`config.mk`:
```
export PLATFORM = ihp-sg13g2
export DESIGN_NAME = csr_trap_sequencer
export DESIGN_NICKNAME = d
export VERILOG_FILES = /design/src/rtl/csr_trap_sequencer_pkg.sv /design/src/rtl/csr_trap_sequencer_mstatus_xform.sv /design/src/rtl/csr_trap_sequencer.sv
export SDC_FILE = /design/constraint.sdc
export NUM_CORES = 1
export LEC_CHECK = 0
export BUFFER_PORTS_ARGS = -buffer_cell sg13g2_buf_4
export CORE_ASPECT_RATIO = 1.2
export CORE_MARGIN = 20
export CORE_UTILIZATION = 30
export DETAILED_ROUTE_END_ITERATION = 12
export GPL_ROUTABILITY_DRIVEN = 0
export PLACE_DENSITY_LB_ADDON = 0.15
export REMOVE_ABC_BUFFERS = 1
export SYNTH_ARGS = -nofsm -noshare
export SYNTH_HDL_FRONTEND = slang
export SYNTH_SLANG_ARGS = --single-unit
export TNS_END_PERCENT = 20
```
`constraint.sdc`:
```
create_clock -name i_clk -period 1.9 [get_ports i_clk]
set_clock_uncertainty 0.05 [all_clocks]
set_input_delay 0.095 -clock i_clk [delete_from_list [all_inputs] [get_ports i_clk]]
set_output_delay 0.095 -clock i_clk [all_outputs]
set_load 0.03 [all_outputs]
```
`src/rtl/csr_trap_sequencer_pkg.sv`:
```
// Shared constants for the CSR trap sequencer: CSR addresses, exception
// codes, mstatus field positions, sequencer state encodings and the
// XLEN-code-to-width helper.
package csr_trap_sequencer_pkg;

   // XLEN is carried as a code; the data width is 1 << (code + 4)
   localparam int XLEN_32B = 1;
   localparam int XLEN_64B = 2;

   function automatic int xlen_width(input int xlen);
      return 1 << (xlen + 4);
   endfunction

   // CSR addresses
   localparam logic [11:0] REG_MSTATUS_ADDR = 12'h300;
   localparam logic [11:0] REG_MTVEC_ADDR   = 12'h305;
   localparam logic [11:0] REG_MEPC_ADDR    = 12'h341;
   localparam logic [11:0] REG_MCAUSE_ADDR  = 12'h342;
   localparam logic [11:0] REG_MTVAL_ADDR   = 12'h343;

   // Synchronous exception codes (mcause, interrupt bit clear)
   localparam logic [4:0] E_INSTR_MISALIGN = 5'd0;
   localparam logic [4:0] E_INSTR_FAULT    = 5'd1;
   localparam logic [4:0] E_ILLEGAL_INSTR  = 5'd2;
   localparam logic [4:0] E_BREAKPOINT     = 5'd3;
   localparam logic [4:0] E_LOAD_MISALIGN  = 5'd4;
   localparam logic [4:0] E_LOAD_FAULT     = 5'd5;
   localparam logic [4:0] E_STORE_MISALIGN = 5'd6;
   localparam logic [4:0] E_STORE_FAULT    = 5'd7;
   localparam logic [4:0] E_ECALL_M        = 5'd11;

   // mstatus fields touched by trap entry / MRET
   localparam int MSTATUS_MIE_BIT  = 3;
   localparam int MSTATUS_MPIE_BIT = 7;
   localparam int MSTATUS_MPP_HI   = 12;
   localparam int MSTATUS_MPP_LO   = 11;

   // Sequencer states; one CSR write per state except IDLE and REDIR
   typedef enum logic [2:0] {
      SEQ_IDLE      = 3'd0,
      SEQ_T_MEPC    = 3'd1,
      SEQ_T_MCAUSE  = 3'd2,
      SEQ_T_MTVAL   = 3'd3,
      SEQ_T_MSTATUS = 3'd4,
      SEQ_M_MSTATUS = 3'd5,
      SEQ_REDIR     = 3'd6
   } seq_state_e;

endpackage

```
`src/rtl/csr_trap_sequencer_mstatus_xform.sv`:
```
// Combinational mstatus update for trap entry (stack MIE into MPIE, clear
// MIE) and MRET (restore MIE from MPIE, set MPIE). MPP is always machine.
module csr_mstatus_xform
   import csr_trap_sequencer_pkg::*;
#(
   parameter  int XLEN = XLEN_64B,
   localparam int W    = xlen_width(XLEN)
) (
   input  logic [W-1:0] i_mstatus,
   input  logic         i_mret,
   output logic [W-1:0] o_mstatus
);

   // Derive the new mstatus from the live value
   // NOTE: every output of a combinational block gets a default first so no latch is inferred.
   always_comb begin
      o_mstatus = i_mstatus;
      o_mstatus[MSTATUS_MPP_HI:MSTATUS_MPP_LO] = 2'b11;
      if (i_mret) begin
         o_mstatus[MSTATUS_MIE_BIT]  = i_mstatus[MSTATUS_MPIE_BIT];
         o_mstatus[MSTATUS_MPIE_BIT] = 1'b1;
      end else begin
         o_mstatus[MSTATUS_MPIE_BIT] = i_mstatus[MSTATUS_MIE_BIT];
         o_mstatus[MSTATUS_MIE_BIT]  = 1'b0;
      end
   end

endmodule

```
`src/rtl/csr_trap_sequencer.sv`:
```
// Owner of the CSR-file write port. Passes pipeline CSR writes through in
// IDLE and otherwise runs the trap-entry / MRET update sequence, stalling the
// pipeline and finishing with a one-cycle redirect + flush.
// Build option: define CSR_SEQ_MTVAL_EN to include the mtval write state.
module csr_trap_sequencer
   import csr_trap_sequencer_pkg::*;
#(
   parameter  int XLEN = XLEN_64B,
   localparam int W    = xlen_width(XLEN)
) (
   input  logic         i_clk,
   input  logic         i_rst,
   input  logic         i_trap_req,
   input  logic [4:0]   i_trap_cause,
   input  logic [W-1:0] i_trap_pc,
   input  logic [W-1:0] i_trap_tval,
   input  logic         i_mret_req,
   input  logic         i_instr_csr_we,
   input  logic [11:0]  i_instr_csr_addr,
   input  logic [W-1:0] i_instr_csr_data,
   input  logic [W-1:0] i_mtvec,
   input  logic [W-1:0] i_mepc,
   input  logic [W-1:0] i_mstatus,
   output logic         o_trap_ack,
   output logic         o_mret_ack,
   output logic         o_instr_csr_grant,
   output logic         o_csr_we,
   output logic [11:0]  o_csr_addr,
   output logic [W-1:0] o_csr_wdata,
   output logic         o_stall,
   output logic         o_flush,
   output logic         o_redirect_valid,
   output logic [W-1:0] o_redirect_pc
);

   seq_state_e   r_state;
   logic [4:0]   r_cause;
   logic [W-3:0] r_pc_hi;
   logic         r_is_trap;
   logic [W-1:0] w_mstatus_new;
   logic         w_unused;

`ifdef CSR_SEQ_MTVAL_EN
   logic [W-1:0] r_tval;
   // Low address bits are forced to zero wherever they are consumed
   assign w_unused = ^{i_trap_pc[1:0], i_mtvec[1:0], i_mepc[1:0]};
`else
   // Without the mtval state the faulting address is not recorded
   assign w_unused = ^{i_trap_tval, i_trap_pc[1:0], i_mtvec[1:0], i_mepc[1:0]};
`endif

   csr_mstatus_xform #(.XLEN(XLEN)) u_mstatus_xform (
      .i_mstatus (i_mstatus),
      .i_mret    (r_state == SEQ_M_MSTATUS),
      .o_mstatus (w_mstatus_new)
   );

   // Sequencer state and trap-context capture; requests sampled only in IDLE
   // NOTE: sequential state uses non-blocking assignments so every register updates from pre-edge values.
   always_ff @(posedge i_clk or posedge i_rst) begin
      if (i_rst) begin
         r_state   <= SEQ_IDLE;
         r_cause   <= '0;
         r_pc_hi   <= '0;
         r_is_trap <= 1'b0;
`ifdef CSR_SEQ_MTVAL_EN
         r_tval    <= '0;
`endif
      end else begin
         case (r_state)
            SEQ_IDLE: begin
               if (i_trap_req) begin
                  r_state   <= SEQ_T_MEPC;
                  r_cause   <= i_trap_cause;
                  r_pc_hi   <= i_trap_pc[W-1:2];
                  r_is_trap <= 1'b1;
`ifdef CSR_SEQ_MTVAL_EN
                  r_tval    <= i_trap_tval;
`endif
               end else if (i_mret_req) begin
                  r_state   <= SEQ_M_MSTATUS;
                  r_is_trap <= 1'b0;
               end
            end
            SEQ_T_MEPC:    r_state <= SEQ_T_MCAUSE;
`ifdef CSR_SEQ_MTVAL_EN
            SEQ_T_MCAUSE:  r_state <= SEQ_T_MTVAL;
            SEQ_T_MTVAL:   r_state <= SEQ_T_MSTATUS;
`else
            SEQ_T_MCAUSE:  r_state <= SEQ_T_MSTATUS;
`endif
            SEQ_T_MSTATUS: r_state <= SEQ_REDIR;
            SEQ_M_MSTATUS: r_state <= SEQ_REDIR;
            default:       r_state <= SEQ_IDLE;
         endcase
      end
   end

   // Write-port mux, acks and redirect decoded from state; all held low in reset
   always_comb begin
      o_trap_ack        = 1'b0;
      o_mret_ack        = 1'b0;
      o_instr_csr_grant = 1'b0;
      o_csr_we          = 1'b0;
      o_csr_addr        = '0;
      o_csr_wdata       = '0;
      o_flush           = 1'b0;
      o_redirect_valid  = 1'b0;
      o_redirect_pc     = '0;
      if (!i_rst) begin
         case (r_state)
            SEQ_IDLE: begin
               if (i_trap_req) begin
                  o_trap_ack = 1'b1;
               end else if (i_mret_req) begin
                  o_mret_ack = 1'b1;
               end else if (i_instr_csr_we) begin
                  o_instr_csr_grant = 1'b1;
                  o_csr_we          = 1'b1;
                  o_csr_addr        = i_instr_csr_addr;
                  o_csr_wdata       = i_instr_csr_data;
               end
            end
            SEQ_T_MEPC: begin
               o_csr_we    = 1'b1;
               o_csr_addr  = REG_MEPC_ADDR;
               o_csr_wdata = {r_pc_hi, 2'b00};
            end
            SEQ_T_MCAUSE: begin
               o_csr_we    = 1'b1;
               o_csr_addr  = REG_MCAUSE_ADDR;
               o_csr_wdata = {{(W-5){1'b0}}, r_cause};
            end
`ifdef CSR_SEQ_MTVAL_EN
            SEQ_T_MTVAL: begin
               o_csr_we    = 1'b1;
               o_csr_addr  = REG_MTVAL_ADDR;
               o_csr_wdata = r_tval;
            end
`endif
            SEQ_T_MSTATUS, SEQ_M_MSTATUS: begin
               o_csr_we    = 1'b1;
               o_csr_addr  = REG_MSTATUS_ADDR;
               o_csr_wdata = w_mstatus_new;
            end
            SEQ_REDIR: begin
               o_flush          = 1'b1;
               o_redirect_valid = 1'b1;
               o_redirect_pc    = r_is_trap ? {i_mtvec[W-1:2], 2'b00}
                                            : {i_mepc[W-1:2], 2'b00};
            end
            default: ;
         endcase
      end
   end

   // Stall covers pending requests as well as the running sequence
   assign o_stall = !i_rst && ((r_state != SEQ_IDLE) || i_trap_req || i_mret_req);

endmodule

```
==> results of run 1 <==
-- how the worst max path moves through the flow --
stage / start / endpoint / slack [ps]
after floorplan: i_rst / o_flush / -2170
after global placement: r_state[2]$_DFFE_PP0P_ / o_redirect_pc[43] / 340
after detailed placement: r_state[2]$_DFFE_PP0P_ / o_redirect_pc[58] / 300
after CTS: i_mret_req / o_csr_wdata[31] / 6
after global routing: r_state[0]$_DFFE_PP0P_ / o_redirect_pc[35] / 2
final: r_state[0]$_DFFE_PP0P_ / o_csr_wdata[26] / 130
-- flip-flops by register name, summed over array words and instances (netlist names) --
signal     flops
r_cause        5
r_state        3
r_is_trap      1
r_pc_hi       62
-- through the flow --
stage               setup WS, ps  TNS (ps)  hold slack (ps)  std cells  instance area, µm²
global placement             340         0              240       1244               17200
finish                       132         0              265       1341               19200
global route                2.22         0              276       1341               19200
detailed placement           300         0              240       1244               17200
floorplan                  -2170   -264400              177        649                9320
CTS                         6.24         0             17.4       1339               19100
-- critical path, cell delays in order, from the launching register on --
cell,delay [ps]
sg13g2_dfrbpq_1,250
sg13g2_nor3_2,160
sg13g2_and3_2,230
sg13g2_buf_2,160
sg13g2_buf_2,160
sg13g2_nand2_1,110
sg13g2_a21oi_1,130
sg13g2_buf_4,150
-- cells in the mapped netlist, types with 2 or more instances --
cell type	instances	area, µm²
sg13g2_and2_1	7	63.5
sg13g2_a221oi_1	2	29.0
sg13g2_a21oi_1	91	826
sg13g2_nand2b_1	3	27.2
sg13g2_buf_4	8	116
sg13g2_buf_1	49	356
sg13g2_o21ai_1	25	227
sg13g2_a21oi_2	20	290
sg13g2_nor2_1	93	675
sg13g2_inv_1	4	21.8
sg13g2_or2_1	35	318
sg13g2_buf_8	8	189
sg13g2_mux2_1	68	1230
sg13g2_a22oi_1	61	662
sg13g2_buf_16	3	136
sg13g2_nor2b_1	66	599
sg13g2_nand2_2	20	218
sg13g2_nand4_1	2	21.8
sg13g2_nand2_1	71	515
sg13g2_dfrbpq_1	71	3480
sg13g2_buf_2	4	36.3
sg13g2_and3_1	4	50.8
-- what timing repair did --
item                                    4_1_cts  5_1_grt
cloned                                        0        0
hold buffers                                 68        1
pin swaps                                     1        1
hold endpoints to repair                     68        1
endpoints found under the setup margin       16       62
gates resized for setup                       0        5
setup buffers                                 1        1
-- power groups by stage --
stage | Clock (µW) | Combinational (µW) | Sequential [µW]
global route | 1890 | 4970 | 3440
detailed placement | 0 | 4450 | 3390
CTS | 1820 | 4560 | 3390
global placement | 0 | 4410 | 3390
floorplan | 0 | 2530 | 3560
finish | 1790 | 4560 | 3360
-- cells by family (layout without fill, tap and decap cells) --
logic type | count (synthesis) | count (layout) | share of synthesized area
other | 1 | 2 | 0.000715
buffers and inverters | 76 | 696 | 0.0842
DFF | 71 | 71 | 0.343
and+or+nand+nor | 304 | 304 | 0.249
AOI/OAI and AO/OA | 199 | 199 | 0.200
muxes | 68 | 68 | 0.122
xor gates and xnor gates | 1 | 1 | 0.00143
-- metal layers --
metal	global-route usage	share of wire	up-vias
Metal1	-	-	3745
Metal2	0.247	0.48	3057
Metal3	0.190	0.50	85
Metal4	0.000879	0.014	4
Metal5	0.00127	0.0034	-
-- final cells by class --
class                   count  area share
clock buffers              17      0.0391
multi-input cells         572       0.303
repair buffers            666       0.471
flip-flops and latches     71       0.182
tie cells                   2    0.000758
inverters                   4     0.00114
clock inverters             9     0.00256
==> qor.yml, run 1 <==
crit_path_start_kind: "flip-flop"
multi_input_area_um2: 5810
wl_per_cell_um: 31.5
detail_route.wirelength.metal2_um: 20300
worst-endpoint-arrival_ps: 1620
holdPathEnd: "r_pc_hi[8]$_DFFE_PP0P_"
min_delay_path_depth: 1
drt.antenna.violating_nets: 0
die-width_um: 208
r2r-end: "r_pc_hi[7]$_DFFE_PP0P_"
drt_pass1_iterations: 4
pwr_density_cell_nw_per_um2: 507
grt_max_degree: 17
timing.slew.headroom: 0.840
core_area_um2: 32900
synth.yosys.seq_area_share: 0.343
design_internal_power_uw: 6580
commonest_cells_after_routing_fill_and_taps_aside: "sg13g2_buf_4 (480), sg13g2_buf_1 (95), sg13g2_nor2_1 (92)"
die_area_um2: 50200
avgSynthCellArea_um2: 14.1
ctsHtreeMaxLevel: 4
violations: "max-fanout violations"
setup.worst_path.end_class: "output pin"
grt_pass1_vias: 7480
start_util: 0.308
p_seq_frac: 0.346
top_level_ports: 553
max_cap_violations: 0
clock_latency_ps: 290
p_total_uw: 9710
power.share.combinational: 0.469
cts_tree: "built"
wl_um: 42300
num-fill-cells: 1822
syn2layout_area_growth_pct: 88.7
criticalPathCategory: "flip-flop to output pin"
worst_voltage_drop_across_the_vdd_grid_v: 0.0105
min_path_type: "flip-flop to flip-flop"
portBuffers: 478
p_sw_frac: 0.322
cts.sink_count: 71
power_share_of_the_clock_group: 0.184
transition_time_at_the_pin_with_the_least_slew_margin_ps: 400
post_synth_instance_area_um2: 10100
grt_remaining_overflow: 0
clk_pin_slew_worst_paths_ps: 30
achievable-frequency_mhz: 566
clk_root_buffer_cell: "sg13g2_buf_8"
critPathRequiredTime_ps: 1750
route.vias.total: 6891
grt_first_pass_wirelength_um: 59200
final_layout_size_suffix_gt1_frac: 0.420
initialDrtViolationCount: 293
rows: 52
final_core_utilization: 0.582
dp_hpwl_um: 37000
synth-seq-cells: 71
final.min_clock_period_ps: 1770
yosys.cell_types.count: 27
cp_max_fo: 8
timing.rr.start: "r_state[0]$_DFFE_PP0P_"
postSynth.topFlopCell: "sg13g2_dfrbpq_1"
area.sequential_um2: 3480
r2r_slack_ps: 380
fanout_violations: 1
metal3_wirelength_um: 21200
yosysWarnings: 1
final_max_slew_viol_count: 0
number_of_cts_inserted_buffers: 17
switching_power_uw: 3130
dieHeight_um: 241
n_antenna_cell: 0
remaining_drc_errors: 0
nNetsFinal: 1740
layout_commonest_cell: "sg13g2_buf_4"
detailroute.wirelength.metal4_um: 589
grt_antenna_before_repair: 0
tap_cells: 0
hold_path_startpoint: "r_pc_hi[8]$_DFFE_PP0P_"
groute.usage.overall: 0.109
mapped_cells: 720
total_leakage_power_uw: 1.06
worst-r2r-cell-count: 6
timing_hold_violations_final: 0
setup_repair_after_global_routing_missed_its_margin: "no"
period_share: 0.930
clock_path_buffers: 2
outcome: "complete, but fails checks"
setup_violations: 0
via_per_inst: 5.14
(Power assumes the default switching activity.)
==> run 2, diff against run 1 <==
CAP_MARGIN = 5   (was default)
RECOVER_POWER = 100   (was default)
==> run 2 against run 1 <==
Compared with the run above:
- the run still ends with max-fanout violations unresolved
- combinational power fell by 6.1%
- power fell by 2.8%
- non-clock buffer count did not move
- register-to-register slack got worse by 70 ps
- die area did not move
- largest power group unchanged
- sequential share of layout area rose by 0.79 points
- worst hold slack improved by 0.68 ps
- cell count did not move
- sequential cell count did not move
- largest cell class unchanged
- cell area fell by 4.2%
- utilization fell by 2.4 points
- sequential power barely moved
==> qor.yml, run 2 (synthesis results as in run 1) <==
slowest_stage: "sg13g2_dfrbpq_1"
wl_per_cell_um: 31.5  # about the same
period_share: 0.940  # +0.00941
core_area_um2: 32900  # unchanged
tap_cells: 0  # unchanged
timing.slew.headroom: 0.839  # -0.00107
r2r-end: "r_pc_hi[25]$_DFFE_PP0P_"
dieHeight_um: 241  # unchanged
pwr_density_cell_nw_per_um2: 515  # +1.5%
grt_max_degree: 17  # unchanged
clk_root_buffer_cell: "sg13g2_buf_8"
critical_path.endpoint: "o_csr_wdata[26]"
initialDrtViolationCount: 322  # +9.9%
drt.antenna.violating_nets: 0  # unchanged
timing.rr.start: "r_state[0]$_DFFE_PP0P_"
cp_max_fo: 8  # unchanged
grt_pass1_vias: 7480  # unchanged
final.min_clock_period_ps: 1790  # +17.9 ps
rows: 52  # unchanged
criticalPathCategory: "flip-flop to output pin"
die-width_um: 208  # unchanged
drt_pass1_iterations: 4  # unchanged
cts_tree: "built"
dp_hpwl_um: 37000  # unchanged
fanout_violations: 1  # unchanged
critPathRequiredTime_ps: 1750  # about the same
wl_um: 42300  # about the same
violations: "max-fanout violations"
final_layout_size_suffix_gt1_frac: 0.351  # -0.0686
groute.usage.overall: 0.109  # unchanged
syn2layout_area_growth_pct: 80.8
max_cap_violations: 0  # unchanged
number_of_cts_inserted_buffers: 17  # unchanged
die_area_um2: 50200  # unchanged
portBuffers: 478  # unchanged
hold_path_startpoint: "r_pc_hi[8]$_DFFE_PP0P_"
registers.top_by_ff_count: "r_pc_hi"
ctsHtreeMaxLevel: 4  # unchanged
setup_violations: 0  # unchanged
commonest_cells_after_routing_fill_and_taps_aside: "sg13g2_buf_4 (370), sg13g2_buf_1 (184), sg13g2_nor2_1 (93)"
r2r_slack_ps: 310  # -70 ps
timing.critical_path.mode_cell: "sg13g2_buf_2"
grt_first_pass_wirelength_um: 59200  # unchanged
total_leakage_power_uw: 1.08  # +1.7%
min_path_type: "flip-flop to flip-flop"
final_max_slew_viol_count: 0  # unchanged
clk_pin_slew_worst_paths_ps: 30  # about the same
largest_registers: "r_pc_hi (62), r_cause (5), r_state (3)"
flip_flop_count_of_the_largest_register_after_layout: 62  # unchanged
cp_slowest_stage_delay_ps: 250  # about the same
via_per_inst: 5.16  # +0.45%
route.vias.total: 6922  # +0.45%
nNetsFinal: 1740  # unchanged
setup_repair_after_global_routing_missed_its_margin: "no"
top_level_ports: 553  # unchanged
outcome: "complete, but fails checks"
clock_path_buffers: 2  # unchanged
grt_remaining_overflow: 0  # unchanged
worstSetupStartpoint: "r_state[0]$_DFFE_PP0P_"
cts.sink_count: 71  # unchanged
achievable-frequency_mhz: 560  # -1.0%
layout_commonest_cell: "sg13g2_buf_4"
crit_path_start_kind: "flip-flop"
transition_time_at_the_pin_with_the_least_slew_margin_ps: 403  # +2.67 ps
worst_voltage_drop_across_the_vdd_grid_v: 0.0105  # +0.40%
p_total_uw: 9440  # -2.8%
critical_path.cell_chain: "nor3_2 -> and3_2 -> buf_2 -> buf_2 -> nand2_1 -> a21oi_1 -> buf_4"
worst-r2r-cell-count: 6  # unchanged
n_antenna_cell: 0  # unchanged
final.hold.worst_slack_ps: 265  # +0.684 ps
worst-endpoint-arrival_ps: 1640  # +20 ps
timing_hold_violations_final: 0  # unchanged
clock_latency_ps: 290  # about the same
grt_antenna_before_repair: 0  # unchanged
start_util: 0.308  # unchanged
setup.worst_path.end_class: "output pin"
remaining_drc_errors: 0  # unchanged
## run 2: cell types whose count changed in the layout (fill, tap and decap cells not counted)
| cell | change |
|---|---|
| sg13g2_a21oi_2 | -1 |
| sg13g2_nor2_1 | +1 |
| sg13g2_nand2_2 | -1 |
| sg13g2_a21oi_1 | +1 |
| sg13g2_buf_2 | +23 |
| sg13g2_buf_4 | -110 |
| sg13g2_nor2_2 | -1 |
| sg13g2_nand2_1 | +1 |
| sg13g2_buf_8 | -2 |
| sg13g2_buf_1 | +89 |
## run 2: layout make-up
type                       instances  area (µm²)
sequential                        71        3480
timing repair buffer             666        8240
multi-input combinational        572        5800
clock inverter                     9        49.0
fill                            1907       14600
clock buffer                      17         749
inverter                           4        21.8
tie                                2        14.5
## run 2: how the worst min path moves through the flow
stage / to / slack (ps) / depth (start not counted)
finish: r_pc_hi[8]$_DFFE_PP0P_ / 270 / 1
global route: r_pc_hi[3]$_DFFE_PP0P_ / 280 / 1
CTS: r_state[0]$_DFFE_PP0P_ / 20 / 3
detailed placement: r_pc_hi[3]$_DFFE_PP0P_ / 240 / 2
global placement: r_pc_hi[57]$_DFFE_PP0P_ / 240 / 2
floorplan: r_cause[0]$_DFFE_PP0P_ / 180 / 1
## run 2: metrics by stage
stage / setup slack (ps) / utilization / instances / cell area [µm²] / TNS [ps]
6_report: 114 / 0.557 / 1341 / 18300 / 0
3_3_place_gp: 340 / 0.522 / 1244 / 17200 / 0
4_1_cts: 6.24 / 0.581 / 1339 / 19100 / 0
2_1_floorplan: -2170 / - / 649 / 9320 / -264400
5_1_grt: 2.22 / 0.557 / 1341 / 18300 / 0
3_5_place_dp: 300 / 0.522 / 1244 / 17200 / 0
## run 2: critical path, delay by kind of cell, from the launching register on
| family | cells | cell delay [ps] |
|---|---|---|
| flops | 1 | 250 |
| simple gates | 3 | 500 |
| compound gates | 1 | 120 |
| buf+inv | 3 | 470 |
## run 2: power breakdown
part	internal (µW)	total, µW	switching (µW)
sequential	3070	3370	299
combinational	1990	4280	2290
clock	1270	1800	523
## run 2: what timing repair did
action                                  CTS  global route
resized for setup                         0             5
pin swaps                                 1             1
endpoints found under the hold margin    68             1
setup buffers                             1             1
hold buffers                             68             1
gates cloned                              0             0
endpoints found under the setup margin   16            62
## run 2: per-layer routing
metal   wire length [µm]  vias up  GRT usage  share of wire
Metal1                 -     3748          -              -
Metal2             20300     3096      0.247           0.48
Metal3             21400       76      0.190           0.51
Metal4               528        2   0.000879          0.012
Metal5                71        -    0.00127         0.0017
==> run 3, diff against run 2 <==
RECOVER_POWER = 50   (was 100)
==> run 3 against run 2 <==
Compared with the run above:
- the run still ends with max-fanout violations unresolved
- die area is the same
- utilization up 2.1 points
- count of clock-buffer cells in the layout unchanged
- worst setup slack barely moved
- worst hold slack barely moved
- non-clock buffer count unchanged
- fmax about the same
- wire length decreased by 0.14%
- clock power barely moved
- sequential cell count stayed put
- cell area grew 3.7%
- critical path type unchanged
- highest routed layer unchanged
==> qor.yml, run 3 (synthesis results as in run 1) <==
cts_tree: "built"
timing.slew.headroom: 0.839  # about the same
setup.worst_path.end_class: "output pin"
critPathRequiredTime_ps: 1750  # about the same
setup_violations: 0  # unchanged
grt_antenna_before_repair: 0  # unchanged
path_depth: 7  # unchanged
dpl_worst_slack_ps: 300  # unchanged
crit_path_start_kind: "flip-flop"
groute.usage.overall: 0.109  # unchanged
outcome: "complete, but fails checks"
clock_path_buffers: 2  # unchanged
tap_cells: 0  # unchanged
grt_first_pass_wirelength_um: 59200  # unchanged
drt_pass1_iterations: 4  # unchanged
min_delay_path_depth: 1  # unchanged
start_util: 0.308  # unchanged
core_area_um2: 32900  # unchanged
n_antenna_cell: 0  # unchanged
grt_max_degree: 17  # unchanged
cts.sink_count: 71  # unchanged
cell_count_post_placement: 1244  # unchanged
drt.antenna.violating_nets: 0  # unchanged
worst_slack_ps: 115  # +0.0590 ps
dp_hpwl_um: 37000  # unchanged
timing_hold_violations_final: 0  # unchanged
final.hold.worst_slack_ps: 266  # +0.0200 ps
flip_flop_count_of_the_largest_register_after_layout: 62  # unchanged
dieHeight_um: 241  # unchanged
grt_remaining_overflow: 0  # unchanged
ctsHtreeMaxLevel: 4  # unchanged
hold_path_startpoint: "r_pc_hi[8]$_DFFE_PP0P_"
clk_root_buffer_cell: "sg13g2_buf_8"
holdPathEnd: "r_pc_hi[8]$_DFFE_PP0P_"
top_level_ports: 553  # unchanged
timing.rr.start: "r_state[0]$_DFFE_PP0P_"
portBuffers: 478  # unchanged
final_layout_size_suffix_gt1_frac: 0.407  # +0.0559
transition_time_at_the_pin_with_the_least_slew_margin_ps: 404  # +0.407 ps
min_path_type: "flip-flop to flip-flop"
period_share: 0.940  # about the same
criticalPathCategory: "flip-flop to output pin"
rows: 52  # unchanged
number_of_cts_inserted_buffers: 17  # unchanged
final_max_slew_viol_count: 0  # unchanged
remaining_drc_errors: 0  # unchanged
die-width_um: 208  # unchanged
pwr_density_cell_nw_per_um2: 508  # -1.3%
registers.top_by_ff_count: "r_pc_hi"
final.min_clock_period_ps: 1790  # -0.0590 ps
wl_um: 42200  # -0.14%
initialDrtViolationCount: 326  # +1.2%
cp_max_fo: 8  # unchanged
route.vias.total: 6929  # +0.10%
timing.critical_path.buf_inv: 3  # unchanged
critical_path.cell_chain: "nor3_2 -> and3_2 -> buf_2 -> buf_2 -> nand2_1 -> a21oi_1 -> buf_4"
max_cap_violations: 0  # unchanged
commonest_cells_after_routing_fill_and_taps_aside: "sg13g2_buf_4 (470), sg13g2_buf_1 (111), sg13g2_nor2_1 (93)"
timing.critical_path.mode_cell: "sg13g2_buf_2"
violations: "max-fanout violations"
nNetsFinal: 1740  # unchanged
clk_pin_slew_worst_paths_ps: 30  # about the same
worst-r2r-cell-count: 6  # unchanged
layout_commonest_cell: "sg13g2_buf_4"
worst_voltage_drop_across_the_vdd_grid_v: 0.0105  # about the same
r2r_slack_ps: 310  # about the same
worst-endpoint-arrival_ps: 1640  # about the same
die_area_um2: 50200  # unchanged
clock_latency_ps: 290  # about the same
r2r-end: "r_pc_hi[25]$_DFFE_PP0P_"
slowest_stage: "sg13g2_dfrbpq_1"
fanout_violations: 1  # unchanged
cp_slowest_stage_delay_ps: 250  # about the same
crit_family: "simple AND/OR/NAND/NOR gates"
setup_repair_after_global_routing_missed_its_margin: "no"
total_leakage_power_uw: 1.06  # -1.5%
grt_pass1_vias: 7480  # unchanged
largest_registers: "r_pc_hi (62), r_cause (5), r_state (3)"
final_cells: 1341  # unchanged
wl_per_cell_um: 31.5  # -0.14%
syn2layout_area_growth_pct: 87.6
achievable-frequency_mhz: 560  # about the same
via_per_inst: 5.17  # +0.10%
timing.setup.tns_ps: 0  # unchanged
==> run 3: routing by layer <==
metal / wire length (µm) / vias to the layer above / track usage / share of wire
Metal1: - / 3749 / - / -
Metal2: 20400 / 3095 / 0.247 / 0.48
Metal3: 21300 / 77 / 0.190 / 0.50
Metal4: 336 / 8 / 0.000879 / 0.0080
Metal5: 156 / - / 0.00127 / 0.0037
==> run 3: power breakdown <==
part           switching, µW  internal, µW
combinational           2320          2190
sequential               298          3070
clock                    523          1270
total                   3140          6530
==> run 3: worst max path at each step <==
| stage | start | end | slack [ps] |
|---|---|---|---|
| after floorplan | i_rst | o_flush | -2170 |
| after global placement | r_state[2]$_DFFE_PP0P_ | o_redirect_pc[43] | 340 |
| after detailed placement | r_state[2]$_DFFE_PP0P_ | o_redirect_pc[58] | 300 |
| after CTS | i_mret_req | o_csr_wdata[31] | 6 |
| after global routing | r_state[0]$_DFFE_PP0P_ | o_redirect_pc[35] | 2 |
| final | r_state[0]$_DFFE_PP0P_ | o_csr_wdata[26] | 110 |
==> run 3: worst reg2reg max path, delay by kind of cell (launching register included) <==
kind / cells / stage delay (ps)
multiplexers: 1 / 160
buffers and inverters: 3 / 590
AND/OR/NAND/NOR: 2 / 430
flip-flops: 1 / 250
==> run 3: layout make-up <==
cell class                 instances  area (µm²)
multi-input combinational        572        5810
clock buffer                      17         749
fill                            1839       13900
tie                                2        14.5
timing repair buffer             666        8910
inverter                           4        21.8
sequential                        71        3480
clock inverter                     9        49.0
==> run 3: repair_timing <==
item,in CTS,in global routing
endpoints found under the hold margin,68,1
pin swaps,1,1
resized for setup,0,5
gates cloned,0,0
endpoints found under the setup margin,16,62
hold buffers,68,1
setup buffers,1,1
==> run 3: per-stage QoR <==
step	utilization	power, µW	instance area, µm²
after floorplan	-	6090	9320
after global placement	0.522	7800	17200
after detailed placement	0.522	7850	17200
after CTS	0.581	9770	19100
after global routing	0.578	10200	19000
final	0.578	9670	19000
